$ cat src/rtl/uart_tx_fifo_pkg.sv
// Shared definitions for the buffered UART transmitter: register offsets,
// STATUS bit positions and the serializer state encoding.
package uart_pkg;

    localparam logic [1:0] UART_TXDATA = 2'd0;
    localparam logic [1:0] UART_STATUS = 2'd1;

    localparam int ST_FULL  = 0;
    localparam int ST_EMPTY = 1;
    localparam int ST_BUSY  = 2;
    localparam int ST_OVF   = 3;

    typedef enum logic [1:0] {
        IDLE  = 2'd0,
        START = 2'd1,
        DATA  = 2'd2,
        STOP  = 2'd3
    } state_e;

endpackage

$ cat src/rtl/uart_tx_fifo_byte_fifo.sv
// Synchronous byte FIFO. A push while full is accepted only when a pop
// frees a slot in the same cycle; dout is combinational from the read pointer.
module byte_fifo #(
    parameter int DEPTH = 16
) (
    input  logic       clock,
    input  logic       reset,
    input  logic       push,
    input  logic       pop,
    input  logic [7:0] din,
    output logic       full,
    output logic       empty,
    output logic [7:0] dout
);

    localparam int AW = $clog2(DEPTH);

    logic [7:0]    mem_q [DEPTH];
    logic [AW-1:0] wr_ptr_q, wr_ptr_d;
    logic [AW-1:0] rd_ptr_q, rd_ptr_d;
    logic [AW:0]   count_q, count_d;
    logic          push_ok_s;
    logic          pop_ok_s;

    assign full      = (count_q == (AW+1)'(DEPTH));
    assign empty     = (count_q == (AW+1)'(0));
    assign dout      = mem_q[rd_ptr_q];
    assign pop_ok_s  = pop && !empty;
    assign push_ok_s = push && (!full || pop_ok_s);

    // Next pointer and occupancy; pointers wrap naturally since DEPTH is a power of two.
    always_comb begin
        wr_ptr_d = wr_ptr_q;
        rd_ptr_d = rd_ptr_q;
        count_d  = count_q;
        if (push_ok_s) begin
            wr_ptr_d = wr_ptr_q + AW'(1);
        end else begin
            wr_ptr_d = wr_ptr_q;
        end
        if (pop_ok_s) begin
            rd_ptr_d = rd_ptr_q + AW'(1);
        end else begin
            rd_ptr_d = rd_ptr_q;
        end
        case ({push_ok_s, pop_ok_s})
            2'b10:   count_d = count_q + (AW+1)'(1);
            2'b01:   count_d = count_q - (AW+1)'(1);
            default: count_d = count_q;
        endcase
    end

    // Pointer and count registers; reset empties the FIFO.
    always_ff @(posedge clock or negedge reset) begin
        if (!reset) begin
            wr_ptr_q <= AW'(0);
            rd_ptr_q <= AW'(0);
            count_q  <= (AW+1)'(0);
        end else begin
            wr_ptr_q <= wr_ptr_d;
            rd_ptr_q <= rd_ptr_d;
            count_q  <= count_d;
        end
    end

    // Storage array; contents are don't-care until written.
    always_ff @(posedge clock) begin
        if (push_ok_s) begin
            mem_q[wr_ptr_q] <= din;
        end
    end

endmodule

$ cat src/rtl/uart_tx_fifo.sv
// Buffered 8N1 UART transmitter: bus register decode, byte FIFO, and a
// baud-timed serializer that drains the FIFO with back-to-back frames.
module uart_tx_fifo
    import uart_pkg::*;
#(
    parameter int CLOCK = 25000000,
    parameter int BAUD  = 115200,
    parameter int DEPTH = 16
) (
    input  logic       clock,
    input  logic       reset,
    input  logic       wren,
    input  logic [1:0] addr,
    input  logic [7:0] data_i,
    output logic [7:0] data_o,
    output logic       tx
);

    localparam int DIV = CLOCK / BAUD;
    localparam int BW  = (DIV > 1) ? $clog2(DIV) : 1;
    localparam logic [BW-1:0] DIV_LAST = BW'(DIV - 1);

    state_e        state_q, state_d;
    logic [BW-1:0] baud_cnt_q, baud_cnt_d;
    logic [2:0]    bit_cnt_q, bit_cnt_d;
    logic [7:0]    shreg_q, shreg_d;
    logic          tx_q, tx_d;
    logic          ovf_q, ovf_d;

    logic          push_s, pop_s, ovf_set_s, ovf_clr_s, baud_tc_s;
    logic          full_s, empty_s, busy_s;
    logic [7:0]    fifo_dout_s;
    logic [7:0]    status_s;

    byte_fifo #(.DEPTH(DEPTH)) u_fifo (
        .clock (clock),
        .reset (reset),
        .push  (push_s),
        .pop   (pop_s),
        .din   (data_i),
        .full  (full_s),
        .empty (empty_s),
        .dout  (fifo_dout_s)
    );

    assign push_s    = wren && (addr == UART_TXDATA);
    assign ovf_clr_s = wren && (addr == UART_STATUS) && data_i[ST_OVF];
    assign ovf_set_s = push_s && full_s && !pop_s;
    assign baud_tc_s = (baud_cnt_q == DIV_LAST);
    assign busy_s    = (state_q != IDLE);
    assign tx        = tx_q;

    // Serializer next state: pop on IDLE or at end of STOP, time bits with baud_cnt.
    always_comb begin
        state_d    = state_q;
        baud_cnt_d = baud_cnt_q;
        bit_cnt_d  = bit_cnt_q;
        shreg_d    = shreg_q;
        pop_s      = 1'b0;
        case (state_q)
            IDLE: begin
                if (!empty_s) begin
                    pop_s      = 1'b1;
                    shreg_d    = fifo_dout_s;
                    baud_cnt_d = BW'(0);
                    bit_cnt_d  = 3'd0;
                    state_d    = START;
                end else begin
                    state_d    = IDLE;
                end
            end
            START: begin
                if (baud_tc_s) begin
                    baud_cnt_d = BW'(0);
                    state_d    = DATA;
                end else begin
                    baud_cnt_d = baud_cnt_q + BW'(1);
                end
            end
            DATA: begin
                if (baud_tc_s) begin
                    baud_cnt_d = BW'(0);
                    shreg_d    = {1'b0, shreg_q[7:1]};
                    bit_cnt_d  = bit_cnt_q + 3'd1;
                    if (bit_cnt_q == 3'd7) begin
                        state_d = STOP;
                    end else begin
                        state_d = DATA;
                    end
                end else begin
                    baud_cnt_d = baud_cnt_q + BW'(1);
                end
            end
            STOP: begin
                if (baud_tc_s) begin
                    baud_cnt_d = BW'(0);
                    if (!empty_s) begin
                        pop_s     = 1'b1;
                        shreg_d   = fifo_dout_s;
                        bit_cnt_d = 3'd0;
                        state_d   = START;
                    end else begin
                        state_d   = IDLE;
                    end
                end else begin
                    baud_cnt_d = baud_cnt_q + BW'(1);
                end
            end
            default: begin
                state_d = IDLE;
            end
        endcase

        // Line level follows the state being entered, so tx is a clean flop output.
        case (state_d)
            START:   tx_d = 1'b0;
            DATA:    tx_d = shreg_d[0];
            default: tx_d = 1'b1;
        endcase
    end

    // Sticky overflow: a set in the same cycle as a clear wins.
    always_comb begin
        if (ovf_set_s) begin
            ovf_d = 1'b1;
        end else if (ovf_clr_s) begin
            ovf_d = 1'b0;
        end else begin
            ovf_d = ovf_q;
        end
    end

    // Serializer, line and overflow registers; reset aborts any frame in progress.
    always_ff @(posedge clock or negedge reset) begin
        if (!reset) begin
            state_q    <= IDLE;
            baud_cnt_q <= BW'(0);
            bit_cnt_q  <= 3'd0;
            shreg_q    <= 8'h00;
            tx_q       <= 1'b1;
            ovf_q      <= 1'b0;
        end else begin
            state_q    <= state_d;
            baud_cnt_q <= baud_cnt_d;
            bit_cnt_q  <= bit_cnt_d;
            shreg_q    <= shreg_d;
            tx_q       <= tx_d;
            ovf_q      <= ovf_d;
        end
    end

    // Register read decode; only STATUS returns non-zero data.
    always_comb begin
        status_s         = 8'h00;
        status_s[ST_FULL]  = full_s;
        status_s[ST_EMPTY] = empty_s;
        status_s[ST_BUSY]  = busy_s;
        status_s[ST_OVF]   = ovf_q;
        case (addr)
            UART_STATUS: data_o = status_s;
            default:     data_o = 8'h00;
        endcase
    end

endmodule

$ cat config.mk
export PLATFORM = ihp-sg13g2
export DESIGN_NAME = uart_tx_fifo
export DESIGN_NICKNAME = d
export VERILOG_FILES = /design/src/rtl/uart_tx_fifo_pkg.sv /design/src/rtl/uart_tx_fifo_byte_fifo.sv /design/src/rtl/uart_tx_fifo.sv
export SDC_FILE = /design/constraint.sdc
export NUM_CORES = 1
export LEC_CHECK = 0
export ABC_AREA = 1
export BUFFER_PORTS_ARGS = -buffer_cell sg13g2_buf_2
export CORE_UTILIZATION = 55
export DETAILED_ROUTE_END_ITERATION = 8
export PLACE_DENSITY = 0.75
export SYNTH_ARGS = -nofsm -noshare
export SYNTH_HDL_FRONTEND = slang
export SYNTH_SLANG_ARGS = --single-unit
$ cat constraint.sdc
create_clock -name clock -period 2.5 [get_ports clock]
set_input_delay 0.125 -clock clock [delete_from_list [all_inputs] [get_ports clock]]
set_output_delay 0.125 -clock clock [all_outputs]
set_load 0.01 [all_outputs]
# ---- Yosys cells after proc, flatten, opt, wreduce, memory -nomap -nowiden
# Memories as Yosys holds them, arrays and structs flattened.
# Index checks and enable logic that the tools add are counted.
dict set report totals {
  n_memories 1
  ff_bits 36
  output_inout_bits 9
  input_bits 13
  ram_bits 128
}
# memory words width rd rd_ports_with_merged_regs write_ports line_no
set memory_table {}
lappend memory_table {u_fifo.mem_q 16 8 1 0 1 uart_tx_fifo_byte_fifo.sv:18} ;# logic [7:0] mem_q [DEPTH];
dict set report op_classes {
  n_mux 27
  addsub 6
  n_reduce_logical 20
  n_eq_ne 14
}
# op count
set ops {}
lappend ops {{8-bit two-way mux} 5}
lappend ops {{8-bit case mux with 3 select lines} 1}
lappend ops {{8-bit case mux with 2 select lines} 1}
lappend ops {{5-bit case mux with 2 select lines} 1}
lappend ops {{3-bit two-way mux} 3}
lappend ops {{3-bit case mux with 3 select lines} 1}
lappend ops {{4-bit by 1-bit adder with 4-bit output (second input constant)} 2}
lappend ops {{8-bit by 1-bit adder with 8-bit output (second input constant)} 1}
lappend ops {{2-bit by 1-bit equality test with 1-bit output (second input constant)} 4}
lappend ops {{2-bit equality test (second input constant)} 4}
lappend ops {{8-bit equality test (second input constant)} 1}
lappend ops {{1-bit two-way mux} 8}
lappend ops {{2-bit case mux with 4 select lines} 1}
lappend ops {{1-bit logical AND} 7}
lappend ops {{2-bit two-way mux} 3}
lappend ops {{2-bit inequality test (second input constant)} 3}
lappend ops {{2-bit nonzero test} 3}
lappend ops {{5-bit by 1-bit adder with 5-bit output (second input constant)} 1}
lappend ops {{5-bit equality test (second input constant)} 1}
lappend ops {{5-bit logical NOT} 1}
lappend ops {{5-bit by 1-bit subtractor with 5-bit output (second input constant)} 1}
lappend ops {{2-bit logical NOT} 2}
lappend ops {{4-bit two-way mux} 1}
lappend ops {{1-bit case mux with 2 select lines} 2}
lappend ops {{other kinds (7)} 9}

# ---- Logic depth before layout (Yosys ltp)
# Gate-level depths: netlist (run 1).
dict set report depth {
  ltp_word 9
  mapped_depth 14
}

# ---- By module
# A second synthesis (run 1) with hierarchy kept.
dict set report hier_totals {
  hier_cells 896
  hier_area_um2 14413.0
}
# module cells_each n_inst seq_area_each_um2 area_per_inst_um2
set by_module_without_submodules {}
lappend by_module_without_submodules {byte_fifo 724 1 6907.4 12038.0}
lappend by_module_without_submodules {uart_tx_fifo 172 1 1126.7 2375.0}

# ---- Worst setup path before layout (run 1)
# Ideal clock, no wire load.
dict set report synth_timing {
  path_type {reg-to-reg}
  from {register baud_cnt_q[0]}
  to {memory u_fifo.mem_q[7][7]}
  path_stages_with_launch 13
  synth_period_minus_slack_ns 1.341
  path_buffers 1
  setup_slack_ns 1.159
  arrival_ns 1.213
  setup_ns 0.128
  path_cell_list {dfrbpq_1 inv_2 nand2_2 nor2_2 nand2_2 nand2_2 nand2_2 a21oi_2 inv_4 nor3_2 nand2_2 buf_4 o21ai_1}
}
dict set report synth_via {
  elab_chain_len 8
}
# element line_no
set synth_rtl {}
lappend synth_rtl {{from (decl)} uart_tx_fifo.sv:24} ;# logic [BW-1:0] baud_cnt_q, baud_cnt_d;
lappend synth_rtl {{from (signal assigned)} uart_tx_fifo.sv:144} ;# baud_cnt_q <= baud_cnt_d;
lappend synth_rtl {{8-bit equality test} uart_tx_fifo.sv:49} ;# assign baud_tc_s = (baud_cnt_q == DIV_LAST);
lappend synth_rtl {{1-bit two-way mux} uart_tx_fifo.sv:95} ;# if (baud_tc_s) begin
lappend synth_rtl {{1-bit case mux with 2 select lines} uart_tx_fifo.sv:60} ;# case (state_q)
lappend synth_rtl {{1-bit logical AND} uart_tx_fifo_byte_fifo.sv:28} ;# assign pop_ok_s = pop && !empty;
lappend synth_rtl {{1-bit logical OR} uart_tx_fifo_byte_fifo.sv:29} ;# assign push_ok_s = push && (!full || pop_ok_s);
lappend synth_rtl {{1-bit logical AND} uart_tx_fifo_byte_fifo.sv:29}
lappend synth_rtl {{1-bit two-way mux} uart_tx_fifo_byte_fifo.sv:68} ;# if (push_ok_s) begin
lappend synth_rtl {{1-bit two-way mux (implied by the code)} uart_tx_fifo_byte_fifo.sv:69} ;# mem_q[wr_ptr_q] <= din;
lappend synth_rtl {{to (decl)} uart_tx_fifo_byte_fifo.sv:18}
# Every way passes these cells.

# ---- Worst setup path in the final report (run 1)
dict set report layout_timing {
  from {register baud_cnt_q[0]}
  to {memory u_fifo.mem_q[9][7]}
}
# Same word-level chain as after synthesis.

==> flow_metrics.tcl, run 1 <==
set metrics [dict create \
    status "complete, but fails checks" \
    failed_checks "fanout limit" \
    place.port_buffers 17 \
    endpoint_kind "flop" \
    drv_fanout 1 \
    ys.flop_type "dfrbpq_1" \
    die_x_um 197 \
    nNetsFinal 1167 \
    grt_pass1_vias 6788 \
    finalSetupViolations 0 \
    period_needed_ps 1770 \
    tap_cells 0 \
    cts.sinks 164 \
    netlist_top_cells_count "nand2_1, dfrbpq_1, o21ai_1" \
    slew_headroom_pct 81.7 \
    coreArea_sq_um 25600 \
    synth_cell_types 28 \
    grt.total_usage_pct 9.53 \
    dp.cells 1098 \
    post-dp-hpwl_um 20000 \
    ys_seq_area_share_pct 55.7 \
    required_ps 2730 \
    finalSetupTns_ps 0 \
    netlist_area_sq_um 14400 \
    cts_setup_buffers 0 \
    rsz0062_at_grt "no" \
    p_per_area_nw_per_um2 500 \
    wl_um 27100 \
    fmax_ghz 0.566 \
    cp_max_fo 8 \
    wire_per_inst_um 23.5 \
    yosysMostFrequentCell "nand2_1" \
    place_ws_ps 762 \
    cts_buffers 49 \
    holdCritPathClass "primary input to flop" \
    initialDrtViolationCount 425 \
    ios 22 \
    overflow 0 \
    syn_inst 919 \
    drt-vias-per-instance 5.81 \
    ys_ff_latch 164 \
    cp.arrival_ps 2000 \
    design_area_sq_um 17300 \
    placed_area_sq_um 15700 \
    vias 6719 \
    ir_drop_uv 16300 \
    drc 0 \
    cts_buffer_depth 3 \
    synth_area_leaders "dfrbpq_1, nand2_1, o21ai_1" \
    antenna_found_initial 0 \
    avgSynthCellArea_sq_um 15.7 \
    layout_setup_ws_ps 732 \
    final_max_slew_viol_count 0 \
    yosysTopAreaCell "dfrbpq_1" \
    grt_start_max_net_pins 17 \
    antenna_cells 0 \
    firstDrtPassIters 4 \
    area_growth_syn_to_layout_pct 19.7 \
    start_kind "flop" \
    drv_cap 0 \
    synth_top_area_share_pct 55.7 \
    worst_slew_pin_slew_ps 459 \
    clock_skew_ps 7.87 \
    cts_root_buf "buf_8" \
    crit_type "flop to flop" \
    finalNonFillerCells 1156 \
    ctsResizeCount 0 \
    drive_gt1_share_pct 8.74 \
    postCtsHoldBufs 5 \
    rows 42 \
    finalCritPeriodShare_pct 70.7 \
    fp.dieH_um 197 \
    htreeDepth 5 \
    grt_first_pass_wirelength_um 42800 \
    path_clk_slew_ps 30 \
    start_util_pct 56.4 \
    gp_congestion 0.458 \
    hold_viol_final 0 \
    ys_warn_count 1 \
    cts_tree "done" \
    clk_latency_ps 370 \
    dieArea_sq_um 38800 \
    antenna_left 0 \
    power.leakage_uw 0.618 \
]
## cells by family after synthesis
| kind of cell | synth area share (%) |
|---|---|
| other cells | 0.101 |
| xor+xnor | 0.805 |
| compound gates | 13.7 |
| simple gates | 23.8 |
| flops | 55.7 |
| buf+inv | 5.88 |
## state kept, by name, summed over array words and instances (netlist names)
name,flops
state_q,2
ovf_q,1
u_fifo.mem_q,128
u_fifo.rd_ptr_q,4
shreg_q,8
baud_cnt_q,8
u_fifo.count_q,5
tx,1
bit_cnt_q,3
u_fifo.wr_ptr_q,4
## metal layers
metal	wire length [um]	global-route usage, %
Metal5	23	0
Metal4	1080	0.274
Metal3	12100	15.3
Metal2	14000	23.5
## through the flow
step	utilization, %	hold slack [ps]	total power, uW
6_report	67.4	18.5	8640
2_1_floorplan	-	222	5550
3_5_place_dp	61.2	279	5870
4_1_cts	67.4	3.46	8660
3_3_place_gp	61.2	275	5820
5_1_grt	67.4	4.70	8970
## where the power goes
part,internal (uW),switching [uW]
sequential,4600,269
clock,1900,871
combinational,438,564
## worst max-delay path, stage by stage, from the launching register on
cell and delay, ps:
dfrbpq_1 200, inv_2 40, nand2_2 60, nor2_2 60
nand2_2 110, nand2_2 90, nand2_2 70, a21oi_2 170
inv_4 70, nor3_2 210, nand2_2 120, buf_1 160
buf_1 170, o21ai_1 120
## final timing paths
check	to	start	depth (start not counted)	slack (ps)
setup / recovery	u_fifo.mem_q[9][7]	baud_cnt_q[0]	13	730
hold / removal	u_fifo.mem_q[4][7]	data_i[7]	3	20
setup reg to reg	u_fifo.mem_q[9][7]	baud_cnt_q[0]	13	730
hold reg to reg	u_fifo.mem_q[4][7]	u_fifo.mem_q[4][7]	2	290
max in group asynchronous	u_fifo.rd_ptr_q[2]	reset	4	1670
min in group asynchronous	baud_cnt_q[5]	reset	2	300
## cell usage in the layout, fill, tap and decap left out, types with 6 or more instances in the layout
master | netlist | layout
buf_8 | 0 | 33
o21ai_1 | 152 | 152
a21oi_1 | 44 | 44
xnor2_1 | 7 | 7
dfrbpq_1 | 164 | 164
buf_16 | 0 | 16
buf_1 | 36 | 84
nand2b_1 | 52 | 52
nand3_1 | 92 | 92
nand2_1 | 194 | 194
nand2_2 | 21 | 21
buf_2 | 4 | 18
nor2_1 | 35 | 35
a22oi_1 | 13 | 13
inv_1 | 58 | 62
tiehi | 1 | 128
nor3_1 | 6 | 6
## layout make-up
type	instances	area (sq um)
fill	1271	8340
sequential	164	8030
multi-input combinational	637	5530
clock buffer	49	1500
tie	132	958
timing repair buffer	107	855
inverter	63	363
clock inverter	4	21.8
Power figures use the tool's default switching activity.
==> run 2, diff against run 1 <==
--- a/config.mk
+++ b/config.mk
@@ -5,11 +5,11 @@
 export SDC_FILE = /design/constraint.sdc
 export NUM_CORES = 1
 export LEC_CHECK = 0
-export ABC_AREA = 1
+export ABC_AREA = 0
 export BUFFER_PORTS_ARGS = -buffer_cell sg13g2_buf_2
 export CORE_UTILIZATION = 55
 export DETAILED_ROUTE_END_ITERATION = 8
-export PLACE_DENSITY = 0.75
+export PLACE_DENSITY = 0.78
 export SYNTH_ARGS = -nofsm -noshare
 export SYNTH_HDL_FRONTEND = slang
 export SYNTH_SLANG_ARGS = --single-unit
==> constraint.sdc (replaced) <==
create_clock -name clock -period 1.6 [get_ports clock]
set_input_delay 0.08 -clock clock [delete_from_list [all_inputs] [get_ports clock]]
set_output_delay 0.08 -clock clock [all_outputs]
set_load 0.01 [all_outputs]
==> run 2 against run 1 <==
Effect of this change: the run still ends with fanout limit unresolved; sequential power rose by 54%; highest routed layer is now Metal4; global-route usage down 0.87 points; clock skew is 0.97 ps lower; synthesized area rose by 3.0%; wire length fell by 8.0%; register-to-register slack got worse by 650 ps.
==> flow_metrics.tcl, run 2 <==
set metrics [dict create \
    status "complete, but fails checks" \
    failed_checks "fanout limit" \
    antenna_found_initial 0 \
    gp_congestion 0.441 \
    htreeDepth 5 \
    clock_skew_ps 6.90 \
    avgSynthCellArea_sq_um 22.9 \
    drv_fanout 1 \
    antenna_left 0 \
    mostFrequentLayoutCell "dfrbpq_1" \
    cts_root_buf "buf_8" \
    crit_type "flop to flop" \
    ys.flop_type "dfrbpq_1" \
    synth_top_area_share_pct 54.1 \
    wire_per_inst_um 29.1 \
    holdCritPathClass "primary input to flop" \
    slew_headroom_pct 86.3 \
    ios 22 \
    endpoint_kind "flop" \
    period_needed_ps 1510 \
    required_ps 1850 \
    nNetsFinal 869 \
    start_util_pct 55.8 \
    rsz0062_at_grt "no" \
    clk_latency_ps 370 \
    cts_tree "done" \
    coreArea_sq_um 26600 \
    overflow 0 \
    grt.total_usage_pct 8.66 \
    synth_area_leaders "dfrbpq_1, mux2_1, mux4_1" \
    worst_slew_pin_slew_ps 344 \
    finalSetupViolations 0 \
    cts.sinks 164 \
    finalSetupTns_ps 0 \
    post-dp-hpwl_um 17800 \
    drc 0 \
    cp.arrival_ps 1760 \
    fmax_ghz 0.660 \
    wl_um 25000 \
    ys_seq_area_share_pct 54.1 \
    drive_gt1_share_pct 11.5 \
    ir_drop_uv 31400 \
    reg_top3 "u_fifo.mem_q x128, baud_cnt_q x8, shreg_q x8" \
    power.leakage_uw 0.706 \
    firstDrtPassIters 4 \
    drt-vias-per-instance 6.28 \
    drv_cap 0 \
    place.port_buffers 17 \
    regMostFlops "u_fifo.mem_q" \
    place_ws_ps 2.77 \
    area_growth_syn_to_layout_pct 17.6 \
    largest_reg_flops 128 \
    finalCritPeriodShare_pct 94.7 \
    layout_setup_ws_ps 85.0 \
    ys_warn_count 1 \
    antenna_cells 0 \
    rows 43 \
    final_cell_mix "dfrbpq_1, mux2_1, tiehi" \
    fill_cells 1156 \
    netlist_top_cells_count "dfrbpq_1, mux2_1, buf_1" \
    cp_max_fo 8 \
    critPathTopFamily "simple AND/OR/NAND/NOR gates" \
    reg2reg_slack_ps 90 \
    hold_viol_final 0 \
    netlist_area_sq_um 14900 \
    crit_slowest_cell "dfrbpq_1" \
    dieArea_sq_um 39700 \
    ys_ff_latch 164 \
    initialDrtViolationCount 370 \
    yosysTopAreaCell "dfrbpq_1" \
    cts_buffers 49 \
    vias 5387 \
    synth_cell_types 35 \
    start_kind "flop" \
    critPathMaxStageDelay_ps 240 \
    crit_path_cell_trace "nor2b_1, and4_1, a21oi_2, buf_1, or4_1, buf_2, mux2_1" \
    tap_cells 0 \
    cts_buffer_depth 3 \
    p_per_area_nw_per_um2 756 \
    final_max_slew_viol_count 0 \
    grt_first_pass_wirelength_um 39700 \
    path_clk_slew_ps 30 \
    yosysMostFrequentCell "dfrbpq_1" \
    die_x_um 199 \
    grt_pass1_vias 5751 \
    fp.dieH_um 199 \
    grt_start_max_net_pins 17 \
    critPathBufInv 2 \
    syn_inst 649 \
]
## run 2: final timing paths
check                              start                  end  depth (start not counted)
setup / recovery           baud_cnt_q[4]  u_fifo.mem_q[10][5]                          7
hold / removal                      wren                ovf_q                          5
setup reg to reg           baud_cnt_q[4]  u_fifo.mem_q[10][5]                          7
hold reg to reg               shreg_q[7]           shreg_q[7]                          2
max in group asynchronous          reset   u_fifo.rd_ptr_q[0]                          4
min in group asynchronous          reset        baud_cnt_q[4]                          2
## run 2: area by class of cell
class                   count  area [sq um]  share of cell area [%]
multi-input cells         397          5920                    33.9
repair buffers            100           973                    5.56
tie cells                 132           958                    5.48
flip-flops and latches    164          8030                    46.0
inverters                  12          65.3                   0.374
clock inverters             4          21.8                   0.125
clock buffers              49          1500                    8.61
## run 2: report_power, final
group	switching, uW	internal [uW]
clock	1350	2970
combinational	513	897
sequential	436	7050
total	2300	10900
## run 2: worst min-delay path, stage by stage
cell      delay [ps]
buf_2             60
nand2b_1          40
buf_1            120
or2_1            100
a22oi_1           50
## run 2: cell families after synthesis
| kind of cell | count (synthesis) | synth area share [%] |
|---|---|---|
| AOI/OAI and AO/OA | 68 | 4.76 |
| xor gates and xnor gates | 14 | 1.37 |
| buffers and inverters | 86 | 6.00 |
| DFF | 164 | 54.1 |
| muxes | 164 | 24.2 |
| other | 2 | 0.0977 |
| and+or+nand+nor | 151 | 9.51 |
## run 2: routing by layer
layer | GRT usage, % | vias up | wire [um]
Metal1 | - | 2767 | -
Metal2 | 22.2 | 2496 | 13400
Metal3 | 13.2 | 124 | 10800
Metal4 | 0.201 | 0 | 725
Metal5 | 0 | - | 0
## run 2: metrics by stage
step	instance area [sq um]	total power [uW]	cells	hold WS (ps)	util [%]
2_1_floorplan	15800	8560	779	159	-
3_3_place_gp	15700	8790	793	279	59.1
3_5_place_dp	15700	8900	793	286	59.1
4_1_cts	17400	13300	857	105	65.5
5_1_grt	17500	13700	858	124	65.7
6_report	17500	13200	858	113	65.7
## run 2: repair_timing
action | 4_1_cts | 5_1_grt
pin swaps | 1 | 0
hold endpoints to repair | 21 | 0
cloned | 0 | 0
hold buffers | 10 | 0
gates resized for setup | 0 | 6
setup endpoints to repair | 1 | 34
setup buffers | 1 | 1
==> run 3, diff against run 2 <==
--- a/config.mk
+++ b/config.mk
@@ -9,7 +9,7 @@
 export BUFFER_PORTS_ARGS = -buffer_cell sg13g2_buf_2
 export CORE_UTILIZATION = 55
 export DETAILED_ROUTE_END_ITERATION = 8
-export PLACE_DENSITY = 0.78
+export PLACE_DENSITY = 0.75
 export SYNTH_ARGS = -nofsm -noshare
 export SYNTH_HDL_FRONTEND = slang
 export SYNTH_SLANG_ARGS = --single-unit
==> constraint.sdc (replaced) <==
create_clock -name clock -period 1.8 [get_ports clock]
set_input_delay 0.09 -clock clock [delete_from_list [all_inputs] [get_ports clock]]
set_output_delay 0.09 -clock clock [all_outputs]
set_load 0.01 [all_outputs]
==> run 3 against run 2 <==
Effect of this change: the flow still finishes with violations (fanout limit); worst setup slack better by 120 ps; largest power group unchanged; count of clock-buffer cells in the layout unchanged; via count decreased by 0.15%; maximum frequency decreased by 4.9%; worst hold slack worse by 56 ps; sequential share of layout area rose by 0.62 points; register-to-register slack improved by 120 ps.
==> flow_metrics.tcl, run 3 (synthesis results as in run 2) <==
set metrics [dict create \
    fmax_ghz 0.628 \
    drt-vias-per-instance 6.39 \
    cts_setup_buffers 0 \
    period_needed_ps 1590 \
    cp_max_fo 8 \
    crit_slowest_cell "or4_1" \
    worst_slew_pin_slew_ps 378 \
    die_x_um 199 \
    cts_buffers 49 \
    failed_checks "fanout limit" \
    layout_setup_ws_ps 207 \
    hold_viol_final 0 \
    ir_drop_uv 5050 \
    cts_tree "done" \
    cts_root_buf "buf_8" \
    slew_headroom_pct 84.9 \
    cts_buffer_depth 3 \
    dieArea_sq_um 39700 \
    final_max_slew_viol_count 0 \
    wl_um 24700 \
    ios 22 \
    nNetsFinal 853 \
    r2r-start "baud_cnt_q[4]" \
    grt_pass1_vias 5709 \
    seqCellArea_sq_um 8030 \
    path_clk_slew_ps 30 \
    hold_depth 4 \
    finalSetupViolations 0 \
    drv_fanout 1 \
    place.port_buffers 17 \
    drc 0 \
    grt_start_max_net_pins 17 \
    endpoint_kind "flop" \
    htreeDepth 5 \
    p_per_area_nw_per_um2 681 \
    cp.arrival_ps 1840 \
    r2r_cells 6 \
    critPathMaxStageDelay_ps 400 \
    drive_gt1_share_pct 8.79 \
    grt_first_pass_wirelength_um 38700 \
    fp.dieH_um 199 \
    clk_latency_ps 380 \
    area_growth_syn_to_layout_pct 16.1 \
    largest_reg_flops 128 \
    tap_cells 0 \
    r2r_end "u_fifo.mem_q[4][7]" \
    coreArea_sq_um 26600 \
    grt.total_usage_pct 8.49 \
    required_ps 2050 \
    vias 5379 \
    antenna_found_initial 0 \
    finalCritPeriodShare_pct 88.5 \
    start_kind "flop" \
    rsz0062_at_grt "no" \
    rows 43 \
    multi_input_area_sq_um 5920 \
    fill_cells 1168 \
    antenna_left 0 \
    antenna_cells 0 \
    final_cell_mix "dfrbpq_1, mux2_1, tiehi" \
    clock_skew_ps 11.0 \
    place_ws_ps 250 \
    initialDrtViolationCount 259 \
    crit_path_cell_trace "nor2b_1, and4_1, a21oi_2, buf_1, or4_1, mux2_1" \
    firstDrtPassIters 4 \
    critPathTopFamily "simple AND/OR/NAND/NOR gates" \
    regMostFlops "u_fifo.mem_q" \
    power.leakage_uw 0.716 \
    start_util_pct 55.8 \
    crit_type "flop to flop" \
    gp_congestion 0.443 \
    status "complete, but fails checks" \
    reg2reg_slack_ps 210 \
    critPathBufInv 1 \
    cts.sinks 164 \
    post-dp-hpwl_um 17500 \
    mostFrequentLayoutCell "dfrbpq_1" \
    reg_top3 "u_fifo.mem_q x128, baud_cnt_q x8, shreg_q x8" \
    overflow 0 \
    drv_cap 0 \
    finalSetupTns_ps 0 \
    wire_per_inst_um 29.3 \
    holdCritPathClass "primary input to flop" \
    min_from "wren" \
    hold_end "ovf_q" \
]
## run 3: worst min-delay path: cells and delay by family
kind | cells | cell delay, ps
simple gates | 2 | 190
buf+inv | 1 | 60
compound gates | 1 | 50
## run 3: layer usage
| metal | GRT usage [%] | routed length [um] |
|---|---|---|
| Metal5 | 0 | 2 |
| Metal2 | 20.9 | 13200 |
| Metal4 | 0 | 354 |
| Metal3 | 13.7 | 11100 |
## run 3: repair_timing
action                                 4_1_cts  5_1_grt
endpoints found under the hold margin       32        0
hold buffers                                10        0
gates resized for setup                      0        0
## run 3: worst max-delay path by stage
stage          slack, ps  cells past startpoint           from                   to
6_report             210                      6  baud_cnt_q[4]   u_fifo.mem_q[4][7]
3_3_place_gp         280                      6  baud_cnt_q[4]   u_fifo.mem_q[9][4]
5_1_grt              100                      6  baud_cnt_q[4]   u_fifo.mem_q[4][7]
3_5_place_dp         250                      6     state_q[0]   u_fifo.mem_q[1][4]
4_1_cts              200                      6  baud_cnt_q[4]   u_fifo.mem_q[4][7]
2_1_floorplan        460                      8  baud_cnt_q[4]  u_fifo.mem_q[12][0]
## run 3: area by class of cell
type	instances	share of cell area (%)
flip-flops and latches	164	46.6
multi-input cells	397	34.3
clock buffers	49	8.72
tie cells	132	5.55
repair buffers	84	4.31
inverters	12	0.379
clock inverters	4	0.126
## run 3: stage by stage
step | total power (uW) | cells | hold WS, ps | utilization (%) | cell area, sq um
floorplan | 7610 | 779 | 169 | - | 15800
global placement | 7830 | 779 | 284 | 58.5 | 15600
detailed placement | 7910 | 779 | 293 | 58.5 | 15600
CTS | 11800 | 842 | 53.1 | 64.8 | 17200
global route | 12100 | 842 | 60.5 | 64.8 | 17200
finish | 11800 | 842 | 57.5 | 64.8 | 17200
## run 3: power by group
group	switching, uW	internal [uW]	total [uW]
registers	385	6270	6650
clock network	1200	2640	3840
logic	469	790	1260
